`config.mk`:
```
export PLATFORM = asap7
export DESIGN_NAME = water_level_ctrl_n
export DESIGN_NICKNAME = d
export VERILOG_FILES = /design/src/rtl/water_level_ctrl_n.sv
export SDC_FILE = /design/constraint.sdc
export NUM_CORES = 1
export LEC_CHECK = 0
export BUFFER_PORTS_ARGS = -buffer_cell BUFx2_ASAP7_75t_R
export CORE_UTILIZATION = 50
export CORNER = WC
export CTS_CLUSTER_SIZE = 20
export DETAILED_ROUTE_END_ITERATION = 7
export PLACE_DENSITY = 0.78
export REMOVE_ABC_BUFFERS = 1
export SLEW_MARGIN = 20
export SYNTH_ARGS = -nofsm -noshare
export SYNTH_HDL_FRONTEND = slang
export SYNTH_SLANG_ARGS = --single-unit
```
`constraint.sdc`:
```
# times in ps, capacitances in fF
create_clock -name clk -period 410 [get_ports clk]
set_clock_uncertainty 5 [all_clocks]
set_input_delay 0 -clock clk [delete_from_list [all_inputs] [get_ports clk]]
set_output_delay 0 -clock clk [all_outputs]
set_load 2 [all_outputs]
```
`src/rtl/water_level_ctrl_n.sv`:
```
// Reservoir level controller: synchronised, debounced float sensors decoded as a
// thermometer level that drives the nominal and supplemental flow valves.
module water_level_ctrl_n #(
  parameter  int NUM_SENSORS     = 3,
  parameter  int DEBOUNCE_CYCLES = 4,
  localparam int LVL_W           = $clog2(NUM_SENSORS + 1)
) (
  input  logic                   clk,
  input  logic                   reset,
  input  logic [NUM_SENSORS-1:0] s,
  output logic [NUM_SENSORS-1:0] fr,
  output logic                   dfr,
  output logic [LVL_W-1:0]       level,
  output logic                   rising,
  output logic                   fault,
  output logic                   level_chg
);

  localparam logic [7:0] DB_FULL = 8'(DEBOUNCE_CYCLES);
  localparam logic [7:0] DB_LAST = 8'(DEBOUNCE_CYCLES - 1);

  typedef enum logic {
    NORMAL = 1'b0,
    FAULT  = 1'b1
  } state_t;

  logic [NUM_SENSORS-1:0] r_sync1;
  logic [NUM_SENSORS-1:0] r_sync2;
  logic [NUM_SENSORS-1:0] r_cand;
  logic [7:0]             r_cnt;

  state_t                 r_state;
  logic [LVL_W-1:0]       r_level;
  logic                   r_rising;
  logic                   r_levelChg;

  logic                   w_accept;
  logic                   w_valid;
  logic [LVL_W-1:0]       w_k;

  function automatic logic [LVL_W-1:0] popcount(input logic [NUM_SENSORS-1:0] v);
    logic [LVL_W-1:0] sum;
    sum = '0;
    for (int i = 0; i < NUM_SENSORS; i++) begin
      sum = sum + LVL_W'(v[i]);
    end
    return sum;
  endfunction

  // Counter saturates at DEBOUNCE_CYCLES so a steady pattern is accepted exactly once.
  always_ff @(posedge clk) begin
    if (reset) begin
      r_sync1 <= '0;
      r_sync2 <= '0;
      r_cand  <= '0;
      r_cnt   <= '0;
    end else begin
      r_sync1 <= s;
      r_sync2 <= r_sync1;
      if (r_sync2 != r_cand) begin
        r_cand <= r_sync2;
        r_cnt  <= 8'd1;
      end else if (r_cnt < DB_FULL) begin
        r_cnt <= r_cnt + 8'd1;
      end
    end
  end

  assign w_accept = (r_sync2 == r_cand) && (r_cnt == DB_LAST);
  // A thermometer code 0..01..1 plus one is a power of two (or wraps to zero).
  assign w_valid  = ((r_cand & (r_cand + NUM_SENSORS'(1))) == '0);
  assign w_k      = popcount(r_cand);

  always_ff @(posedge clk) begin
    if (reset) begin
      r_state    <= NORMAL;
      r_level    <= '0;
      r_rising   <= 1'b0;
      r_levelChg <= 1'b0;
    end else begin
      r_levelChg <= 1'b0;
      if (w_accept) begin
        if (!w_valid) begin
          r_state <= FAULT;
        end else begin
          r_state <= NORMAL;
          if (w_k > r_level) begin
            r_level    <= w_k;
            r_rising   <= 1'b1;
            r_levelChg <= 1'b1;
          end else if (w_k < r_level) begin
            r_level    <= w_k;
            r_rising   <= 1'b0;
            r_levelChg <= 1'b1;
          end
        end
      end
    end
  end

  // Valve j closes once the level reaches N-j; dfr adds flow when empty or draining.
  always_comb begin
    fr  = '0;
    dfr = 1'b0;
    if (r_state == NORMAL) begin
      for (int j = 0; j < NUM_SENSORS; j++) begin
        fr[j] = (int'(r_level) < (NUM_SENSORS - j));
      end
      dfr = (r_level == '0) || (!r_rising && (int'(r_level) < NUM_SENSORS));
    end
  end

  assign level     = r_level;
  assign rising    = r_rising;
  assign fault     = (r_state == FAULT);
  assign level_chg = r_levelChg;

endmodule

```
==> results list, run 1 <==
- Actual slew at the worst max-slew pin: 124 ps
- Cells on worst reg2reg path: 6
* Synthesis Warnings: 1
- Fraction of the cycle the final worst path needs: 100%
* Cell area after technology mapping: 13.2 sq um
* Die Ht: 7.14 microns
- Number of levels in the clock H-tree: 1
* Total Routed Length: 175 microns
* Critical Path Max Stage Delay: 91 ps
* Rows: 18
* First-pass GRT wire length: 317 microns
- Switching power as a share of total power: 24.5%
* Clock period minus final worst setup slack: 411 ps
- Total via count after detailed routing: 790
* Worst supply voltage drop on vdd: 2.30 mV
* Data required time at the worst endpoint: 476 ps
- After filler insertion, the fill cell instance count of the layout stands at 121.
- Critical path's top delay family: flip-flops
- In the routed design, unresolved DRC markers number 0.
* Relative area change from synthesis to final layout: 22.6%
- Once layout is complete, the cells apart from fillers number 155.
- Number of buffers created by CTS: 3
- Seq cells post-synth: 22
- Fraction of final layout cells sized beyond drive strength 1: 44.5%
- Layout net count: 126
- Critical path capture point type: flip-flop
- Clock-pin slew was measured on the worst setup and hold paths at 57 ps.
- For this design, the slowest cell found on the critical path is DFFHQNx1.
- The number of global-route vias before repair was 769.
- Class of the worst hold path: in2reg
- Effective utilization at floorplan: 53.6%
* Total Power: 90.6 uW
* Sort of element at the start of the critical path: flip-flop
- Portion of total power attributed to sequential cells: 58.2%
- The number of buffers and inverters on the critical path is 1.
* Post-route cell area: 16.2 sq um
- Entering global routing, the biggest net connects 13 pins.
- The die covers 51.0 sq um.
- Area of the core: 24.7 sq um
- Remaining max-slew budget at the tightest pin: 61.4%
* Buffers on Ports: 13
- After technology mapping, the gate count stands at 91.
- Fraction of power consumed by combinational cells: 15.3%
* I/O pins: 14
* Internal cell power: 68.2 uW
- Deepest clock path buffer count: 2
- In the layout the commonest cells are BUFx2, DFFHQNx1, NOR2x1, INVx1, AND2x2.
- The first TritonRoute pass finished after 3 iterations.
- CTS saw 22 sinks.
- Max-cap viol count: 0
- Maximum operating frequency: 2.43 GHz
- Final hold violations: 0
- 0 antenna diodes ended up in the layout.
- The setup path with the least slack is of type reg2reg.
- Run status: finished with violations
* Iteration-0 DRC Markers: 29
- Clock latency on the worst-skew pair, taken at its later pin, is 70 ps.
- Arrival time worst endpoint: 477 ps
- Power share of the clock group: 26.5%
- Die boundary width: 7.14 microns
- Routability Congestion: 0.498
- Crit-path max FO: 2
- Setup repair after global routing missed its margin: true
- FF+latch area: 6.42 sq um
- Setup violations remaining at the end of the flow were counted as 1.
- After detailed routing, the average wire length per cell comes to 1.13 microns.
* Half-perimeter wire length after placement: 132 microns
- Once the clock tree was built, the setup fixing pass inserted 0 buffers.
- Critical path depth: 6
* Net switching power of the design: 22.2 uW
* Cell Pwr Density: 5590 nW/um^2
- Antenna Nets Post-Route: 0
- Summing all multi-input logic gate instances after layout gives 5.83 sq um.
- Leakage: 0.195 uW
- CTS placed an instance of BUFx2 at the clock tree root.
* Violated checks: negative setup slack
- Using the TritonRoute via totals, the vias-per-cell ratio works out to 5.10.
- In the post-route analysis, the smallest setup slack over all paths is -0.727 ps.
* Chain of cells forming the critical path: INVx1 -> FAx1 -> XNOR2x2 -> AND2x2 -> OR4x1 -> AO32x1
* Unique masters post-synth: 23
- TritonCTS built the clock tree.
* Average cell area after synthesis: 0.145 sq um
- The placed instances occupy a cell area of 15.1 sq um.
- Max-slew violations: 0
- Cell count after placement: 140
- The worst hold path was traced through 4 stages.
- Sequential fraction of the synthesis area: 48.5%
- Leaving out fill and tap cells, the most frequent cell in the layout is BUFx2.
- Congestion Overflow GR: 0
* GRT Overall Usage: 4.86%
-- synth_stat cells, drive strengths merged --
library cell	n	area share [%]
FA	1	1.5
AO21	1	0.66
BUF	4	3.4
AND3	2	1.3
NAND3	1	1.2
NOR2	15	9.9
OA211	3	2.6
AOI21	2	1.8
AO22	1	0.99
AND4	1	0.77
NOR3	3	3.6
XOR2	4	4.9
NAND2	2	1.3
OA21	4	3.1
INV	12	4.0
AND2	6	4.0
AO32	1	0.88
XNOR2	2	2.4
OR3	1	0.77
DFFHQN	22	49
OR4	3	2.3
-- sequential cells by signal, summed over array words and instances, names as in the netlist --
signal	count
r_sync1	3
r_cand	3
rising	1
r_cnt	8
r_sync2	3
level_chg	1
fault	1
level	2
-- path summary, 6_finish.rpt --
path / from / to / slack (ps)
worst max-delay path: r_cand[1] / rising / -0.7
worst min-delay path: reset / r_cand[2] / 6
worst max register to register: r_cand[1] / rising / -0.7
worst min register to register: r_sync1[1] / r_sync2[1] / 68
-- metal layers --
| layer | share of wire (%) | GRT usage, % | vias up | routed length, microns |
|---|---|---|---|---|
| M7 | 0 | 0 | - | 0 |
| M6 | 0 | 0 | 0 | 0 |
| M5 | 4.6 | 2.45 | 0 | 8 |
| M4 | 8.0 | 2.15 | 10 | 14 |
| M3 | 48 | 9.69 | 25 | 84 |
| M2 | 39 | 9.59 | 412 | 68 |
| M1 | - | - | 343 | - |
-- cell families after synthesis --
family,after synthesis,synth area share [%]
DFF,22,48.5
buffers and inverters,16,7.39
adders and majority gates,1,1.54
xor gates and xnor gates,6,7.28
AOI/OAI and AO/OA,12,10.0
and+or+nand+nor,34,25.2
-- power groups by stage --
| stage | Combinational (uW) | Sequential [uW] | Clock, uW |
|---|---|---|---|
| final | 13.9 | 52.7 | 24.0 |
| after global routing | 14.6 | 52.9 | 25.6 |
| after CTS | 13.9 | 52.7 | 24.5 |
| after detailed placement | 12.6 | 54.8 | 0 |
| after global placement | 12.4 | 54.8 | 0 |
| after floorplan | 9.67 | 54.9 | 0 |
-- repair_timing --
item | in CTS | in global routing
resized for setup | 0 | 1
setup endpoints to repair | 1 | 2
hold buffers | 11 | 0
pin swaps | 5 | 2
endpoints found under the hold margin | 12 | 0
-- worst min-delay path: stages --
cell,delay (ps)
BUFx2,19
BUFx2,25
BUFx2,44
NOR2x1,21
-- cell type report --
type / count / share of cell area, %
clock buffers: 4 / 2.07
well taps: 36 / 6.47
flip-flops and latches: 22 / 39.6
repair buffers: 28 / 12.6
multi-input cells: 53 / 36.0
inverters: 12 / 3.33
-- metrics by stage --
step | setup slack (ps) | TNS, ps | utilization, % | hold slack, ps
final | -0.727 | -0.727 | 65.7 | 5.67
after global routing | -17.6 | -26.4 | 65.7 | 6.16
after CTS | -4.29 | -4.29 | 65.7 | 4.07
after detailed placement | -7.33 | -7.33 | 61.1 | 30.6
after global placement | 0.557 | 0 | 61.1 | 30.6
after floorplan | -18.3 | -24.1 | - | -12.2
No activity file was read; power rests on OpenSTA's default activity.
==> run 2, diff against run 1 <==
--- a/config.mk
+++ b/config.mk
@@ -5,12 +5,13 @@
 export SDC_FILE = /design/constraint.sdc
 export NUM_CORES = 1
 export LEC_CHECK = 0
-export BUFFER_PORTS_ARGS = -buffer_cell BUFx2_ASAP7_75t_R
+export BUFFER_PORTS_ARGS = -buffer_cell BUFx4_ASAP7_75t_R
 export CORE_UTILIZATION = 50
 export CORNER = WC
 export CTS_CLUSTER_SIZE = 20
 export DETAILED_ROUTE_END_ITERATION = 7
 export PLACE_DENSITY = 0.78
+export RECOVER_POWER = 50
 export REMOVE_ABC_BUFFERS = 1
 export SLEW_MARGIN = 20
 export SYNTH_ARGS = -nofsm -noshare
==> results list, run 2 (synthesized netlist as in run 1, its figures left out) <==
- The number of buffers added by the clock tree synthesis step was 3 (unchanged).
- Maximum operating frequency: 2.45 GHz (+0.52%)
* Antenna Nets Post-Route: 0 (unchanged)
- The die boundary height was 7.14 microns (unchanged).
- The die outline area is 51.0 sq um (unchanged).
* Max-cap viol count: 0 (unchanged)
- M3 wire len: 89 microns (+6.0%)
* Crit-path max FO: 2 (unchanged)
- Critical path capture point type: flip-flop
- The number of DRC markers in iteration 0 came to 16 (-45%).
* Fraction of the cycle the final worst path needs: 99.7% (-0.52 points)
- Max-slew violations: 0 (unchanged)
- STA classifies the critical path startpoint as a flip-flop.
* FF+latch area: 6.42 sq um (unchanged)
* Layout net count: 124 (-1.6%)
- Effective utilization at floorplan: 53.6% (unchanged)
- The post-route DRC violation count came to 0 (unchanged).
* Total of fill cells in the finished design: 131 (+8.3%)
* Data required time at the worst endpoint: 483 ps (+7 ps)
* Worst supply voltage drop on vdd: 2.50 mV (+8.4%)
- The arrival time of the worst setup path was 482 ps (+5 ps).
- Final count of negative-setup-slack endpoints: 0 (-1)
- The worst setup path is of the reg2reg kind.
- The core region area was 24.7 sq um (unchanged).
- The maximum number of pins on one net before global-route repair was 14 (+1).
- The post-place instance area came to 15.5 sq um (+3.0%).
- Clock tree root driver cell: BUFx2
- Critical Path Max Stage Delay: 92 ps (about the same)
* Buffers on Ports: 13 (unchanged)
- Clock insertion delay at the later pin of the skew report: 71 ps (about the same)
- The final hold violation count is 0 (unchanged).
- The number of iterations in the first detailed-routing pass was 2 (-1).
- Multi-input gate area in the final layout: 5.83 sq um (unchanged)
* Clock-pin slew on the worst setup and hold paths: 58 ps (+2 ps)
- The horizontal die dimension came to 7.14 microns (unchanged).
- Setup repair after global routing missed its margin: true
* Worst setup slack for register-to-register paths: 1 ps (+2 ps)
* Max FFs per register: 8 (unchanged)
- Slowest stage cell, crit path: DFFHQNx1
- Number of levels in the clock H-tree: 1 (unchanged)
- Aggregate negative setup slack: 0 ps (+0.727 ps)
* Final instance count without filler cells: 153 (-1.3%)
- Cell count after placement: 141 (+0.71%)
- The utilization of the core after routing was 66.5% (+0.77 points).
* Total via count after detailed routing: 795 (+0.63%)
- The total grt overflow came to 0 (unchanged).
* Detail-routed via count per cell: 5.20 (+1.9%)
- Worst hold stages: 4 (unchanged)
* Cells on worst reg2reg path: 6 (unchanged)
- Remaining max-slew budget at the tightest pin: 61.2% (-0.24 points)
* Critical path depth: 6 (unchanged)
- Number of buffers and inverters on the critical path: 1 (unchanged)
- The clock sink count came to 22 (unchanged).
- Ranked by flip-flop count, first place goes to r_cnt.
- The largest buffer count on any clock path came to 2 (unchanged).
* Fraction of final layout cells sized beyond drive strength 1: 43.6% (-0.95 points)
- GRT Overall Usage: 4.83% (-0.029 points)
- The global placer's final weighted congestion was 0.496 (-0.50%).
- Commonest non-fill, non-tap cell in the layout: DFFHQNx1
- First-pass GRT wire length: 311 microns (-1.9%)
* Clock period minus final worst setup slack: 409 ps (-2.13 ps)
- Half-perimeter wire length after placement: 132 microns (about the same)
- The total wire length was 179 microns (+2.3%).
- Compared with the post-synthesis result, the final layout area differs by 24.0%.
* M4 wire length: 15 microns (+7.1%)
* I/O pins: 14 (unchanged)
- Detailed-route wire length per cell: 1.17 microns (+3.6%)
- Post-route cell area: 16.4 sq um (+1.2%)
- Cell Pwr Density: 5440 nW/um^2 (-2.5%)
- Number of global-route vias before repair: 786 (+2.2%)
* Class of the worst hold path: in2reg
* Chain of cells forming the critical path: INVx1 -> FAx1 -> XNOR2x2 -> AND2x2 -> OR4x1 -> AO32x1
- The wire length on M2 is 66 microns (-2.9%).
- The library cells used most frequently in the layout, excluding fill and tap cells, are DFFHQNx1, BUFx2, NOR2x1, BUFx4, INVx1.
* Rows: 18 (unchanged)
* Run status: complete, no violations
- The diode insertion count for antenna repair is 0 (unchanged).
- Critical path's top delay family: flip-flops
- The leakage power summed over all cells is 0.207 uW (+6.0%).
- Actual slew at the worst max-slew pin: 124 ps (+0.768 ps)
- Clock tree from TritonCTS: done
[run 2: changes by cell type in the layout (fill, tap and decap cells not counted)]
cell / delta
BUFx2: -15
BUFx4: +13
INVx3: +1
BUFx4f: -1
[run 2: cell type report]
cell class | instances | share of cell area (%)
tap | 36 | 6.40
multi-input combinational | 53 | 35.6
sequential | 22 | 39.1
timing repair buffer | 26 | 13.9
clock inverter | 1 | 0.444
inverter | 12 | 3.29
clock buffer | 3 | 1.33
[run 2: path summary, 6_finish.rpt]
path                                  from    endpoint
worst max-delay path             r_cand[0]      rising
worst min-delay path                  s[0]  r_sync1[0]
worst max register to register   r_cand[0]      rising
worst min register to register  r_sync1[2]  r_sync2[2]
[run 2: layer usage]
layer  vias up  track usage (%)  share of wire, %
M3          39             10.0                50
M5           0             2.70               3.9
M4          11             2.32               8.4
M2         406             8.69                37
M1         339                -                 -
M6           0                0                 0
M7           -                0                 0
[run 2: worst min-delay path, stage by stage]
cell and delay, ps:
BUFx2 23, BUFx4 37, BUFx2 28, AND2x2 27
[run 2: per-stage QoR]
step                      power, uW  hold WS, ps  worst slack (ps)
after floorplan                64.5        -12.2             -18.3
after global placement         68.2         39.8              2.97
after detailed placement       68.4         40.0             -6.83
after CTS                      89.6         5.07             -7.08
after global routing           91.6        0.847             -12.9
final                          89.3         7.42              1.40
[run 2: repair_timing]
item	in CTS	in global routing
hold buffers	8	0
resized for setup	0	1
setup buffers	0	0
hold endpoints to repair	12	0
setup endpoints to repair	2	2
pin swaps	5	2
[run 2: power by group]
group	leakage (uW)	switching, uW	internal [uW]
sequential	0.0580	1.15	51.5
clock	0.00389	15.2	6.80
combinational	0.145	6.49	7.93
total	0.207	22.8	66.2
==> run 3, diff against run 2 <==
--- a/config.mk
+++ b/config.mk
@@ -5,14 +5,16 @@
 export SDC_FILE = /design/constraint.sdc
 export NUM_CORES = 1
 export LEC_CHECK = 0
+export ABC_AREA = 1
 export BUFFER_PORTS_ARGS = -buffer_cell BUFx4_ASAP7_75t_R
-export CORE_UTILIZATION = 50
+export CORE_UTILIZATION = 56
 export CORNER = WC
 export CTS_CLUSTER_SIZE = 20
 export DETAILED_ROUTE_END_ITERATION = 7
-export PLACE_DENSITY = 0.78
+export PLACE_DENSITY = 0.82
 export RECOVER_POWER = 50
 export REMOVE_ABC_BUFFERS = 1
+export SETUP_SLACK_MARGIN = 10.0
 export SLEW_MARGIN = 20
 export SYNTH_ARGS = -nofsm -noshare
 export SYNTH_HDL_FRONTEND = slang
==> constraint.sdc (replaced) <==
# times in ps, capacitances in fF
create_clock -name clk -period 425 [get_ports clk]
set_clock_uncertainty 5 [all_clocks]
set_input_delay 0 -clock clk [delete_from_list [all_inputs] [get_ports clk]]
set_output_delay 0 -clock clk [all_outputs]
set_load 2 [all_outputs]
==> results list, run 3 <==
* Rows: 18 (unchanged)
- The most used flip-flop cell after synthesis is DFFHQNx1.
* Total Routed Length: 192 microns (+7.3%)
* Synth cell count leaders: DFFHQNx1, INVx1, NOR2x1
* Die Ht: 7.15 microns (about the same)
- Leakage: 0.235 uW (+14%)
- The sum of negative setup slack is 0 ps (unchanged).
* Remaining max-slew budget at the tightest pin: 72.7% (+12 points)
- The horizontal die dimension came to 7.15 microns (about the same).
- Antenna Nets Post-Route: 0 (unchanged)
- The number of distinct library cells after synthesis is 25 (+8.7%).
- Actual slew at the worst max-slew pin: 87.5 ps (-36.8 ps)
* Half-perimeter wire length after placement: 152 microns (+15%)
- The die outline area came to 51.1 sq um (about the same).
* Effective utilization at floorplan: 60.1% (+6.5 points)
- Biggest area consumer among synthesized cells: DFFHQNx1
- The count of state elements after synthesis is 22 (unchanged).
- The synthesized area came to 14.8 sq um (+12%).
- Clock-pin slew on the worst setup and hold paths: 59 ps (about the same)
* Portion of total power attributed to sequential cells: 57.3% (-1.7 points)
- Number of clock sinks: 22 (unchanged)
* Register with the most flip-flops: r_cnt
- The cell sitting at the root of the clock tree is a BUFx2.
- The global placer's final weighted congestion is 0.469 (-5.3%).
* Instance count of the mapped netlist: 103 (+13%)
- Yosys instantiated no cell more often than DFFHQNx1.
* First-pass GRT wire length: 334 microns (+7.4%)
- The total of endpoints with negative setup slack in the final report was 0 (unchanged).
* Final hold violations: 0 (unchanged)
* Class of the worst hold path: in2reg
* Max-cap viol count: 0 (unchanged)
* Switching power as a share of total power: 26.2% (+0.61 points)
- Layout net count: 140 (+13%)
- The area growth from synthesis to layout is 24.7%.
- Hold Worst Slack: 8.88 ps (+1.46 ps)
* Chain of cells forming the critical path: INVx1 -> FAx1 -> BUFx3 -> AOI211x1 -> AND2x4 -> INVx2 -> NAND3x1 -> AOI21x1
- Deepest clock path buffer count: 2 (unchanged)
- Area of the core: 24.7 sq um (unchanged)
* Power share of the clock group: 26.8% (+2.2 points)
- Critical Path Max Stage Delay: 94 ps (about the same)
* Commonest non-fill, non-tap cell in the layout: DFFHQNx1
- Number of buffers created by CTS: 3 (unchanged)
- Number of levels in the clock H-tree: 1 (unchanged)
* Drt drc: 0 (unchanged)
- The number of port buffers came to 13 (unchanged).
* Synthesis Warnings: 1 (unchanged)
- The combined global-route utilization of all metal layers was 5.22% (+0.38 points).
- Sequential fraction of the synthesis area: 43.3% (-5.2 points)
* Data required time at the worst endpoint: 476 ps (-8 ps)
* Total via count after detailed routing: 855 (+7.5%)
- The share of the synthesized area in the top cell type was 43.3% (-5.2 points).
- Slowest stage cell, crit path: DFFHQNx1
* Type of the setup path with the least slack: reg2reg
- Detail-routed via count per cell: 5.06 (-2.6%)
- I/O pins: 14 (unchanged)
- The layout filler cell count was 130 (-0.76%).
- The number of flip-flops in the largest register is 8 (unchanged).
- TritonCTS built the clock tree.
* Congestion Overflow GR: 0 (unchanged)
- In the layout the commonest cells are DFFHQNx1, BUFx2, INVx1, NOR2x1, BUFx4.
- Length of the first detailed-routing pass in iterations: 2 (unchanged)
- Sort of element at the start of the critical path: flip-flop
- Critical path capture point type: flip-flop
- Net switching power of the design: 23.1 uW (+1.2%)
- Iteration-0 DRC Markers: 5 (-11)
* Maximum operating frequency: 2.56 GHz (+4.7%)
* Average cell area after synthesis: 0.144 sq um (-0.93%)
- The fraction of synthesis flops using an asynchronous set or reset pin came to 0% (unchanged).
- The final-report max-slew violation count was 0 (unchanged).
- Fraction of the cycle the final worst path needs: 91.8% (-7.8 points)
- Cell Pwr Density: 4780 nW/um^2 (-12%)
- Arrival time worst endpoint: 441 ps (-41 ps)
- The wire length per cell came to 1.14 microns (-2.9%).
- Clock period minus final worst setup slack: 390 ps (-18.4 ps)
- Internal cell power: 64.9 uW (-2.0%)
- The maximum number of pins on one net before global-route repair was 13 (-1).
* # diodes: 0 (unchanged)
- Crit-path max FO: 4 (+2)
- By area the synthesized netlist is led by DFFHQNx1, NOR2x1, INVx1, NAND3x2, NAND3x1.
- Worst supply voltage drop on vdd: 2.46 mV (-1.5%)
* Fin util: 74.9% (+8.5 points)
* Run status: complete, no violations
* Clock insertion delay at the later pin of the skew report: 71 ps (about the same)
* Fraction of final layout cells sized beyond drive strength 1: 42.9% (-0.73 points)
- Fraction of power consumed by combinational cells: 15.9% (-0.4 points)
* Number of global-route vias before repair: 867 (+10%)
- Setup repair after global routing missed its margin: false
- Worst setup slack for register-to-register paths: 35 ps (+33 ps)
==> run 3: layout make-up <==
class | count | area (sq um) | share of cell area (%)
sequential | 22 | 6.42 | 34.7
timing repair buffer | 27 | 2.36 | 12.8
inverter | 19 | 0.919 | 4.97
multi-input combinational | 61 | 7.41 | 40.1
clock buffer | 4 | 0.335 | 1.81
tap | 36 | 1.05 | 5.68
==> run 3: metrics by stage <==
step	setup WS, ps	area [sq um]	cells	power, uW
detailed placement	-11.3	17.3	153	65.3
finish	34.8	18.5	169	88.3
global placement	3.82	17.3	153	65.1
floorplan	-8.60	14.8	102	62.6
global route	17.9	18.5	169	90.7
CTS	12.4	18.4	167	88.2
==> run 3: cells by family after synthesis <==
group	Yosys count	synth area share, %
DFF	22	43.3
adders and majority gates	1	1.38
and+or+nand+nor	41	32.8
xor gates and xnor gates	4	4.52
buffers and inverters	20	6.78
AOI/OAI and AO/OA	15	11.2
==> run 3: power groups by stage <==
stage | sequential (uW) | combinational [uW] | clock [uW]
finish | 50.6 | 14.0 | 23.6
global route | 50.7 | 14.7 | 25.2
CTS | 50.6 | 14.0 | 23.6
detailed placement | 52.7 | 12.7 | 0
global placement | 52.6 | 12.5 | 0
floorplan | 52.6 | 9.99 | 0
==> run 3: metal layers <==
metal | vias to the layer above | part of all wire [%] | track usage (%) | wire (microns)
M1 | 368 | - | - | -
M2 | 448 | 35 | 9.10 | 68
M3 | 30 | 53 | 11.9 | 101
M4 | 9 | 8.3 | 2.40 | 16
M5 | 0 | 2.6 | 1.86 | 5
M6 | 0 | 0 | 0 | 0
M7 | - | 0 | 0 | 0
==> run 3: final timing paths <==
path / from / to / cells after the start
setup reg to reg: r_cand[0] / level[0] / 8
setup / recovery: r_cand[0] / level[0] / 8
hold / removal: s[1] / r_sync1[1] / 4
hold reg to reg: r_sync1[0] / r_sync2[0] / 1
==> run 3: repair_timing <==
action                                  CTS  global route
resized for setup                         0             0
endpoints found under the setup margin    3             3
hold buffers                              9             0
gates cloned                              0             0
hold endpoints to repair                 17             0
setup buffers                             1             2
pin swaps                                 1             1
==> run 3: critical path: cells and delay by family, from the launching register on <==
kind            cells  cell delay, ps
flops               1              94
buf+inv             3              90
fa+ha+maj           1              68
simple gates        2              64
compound gates      2              53
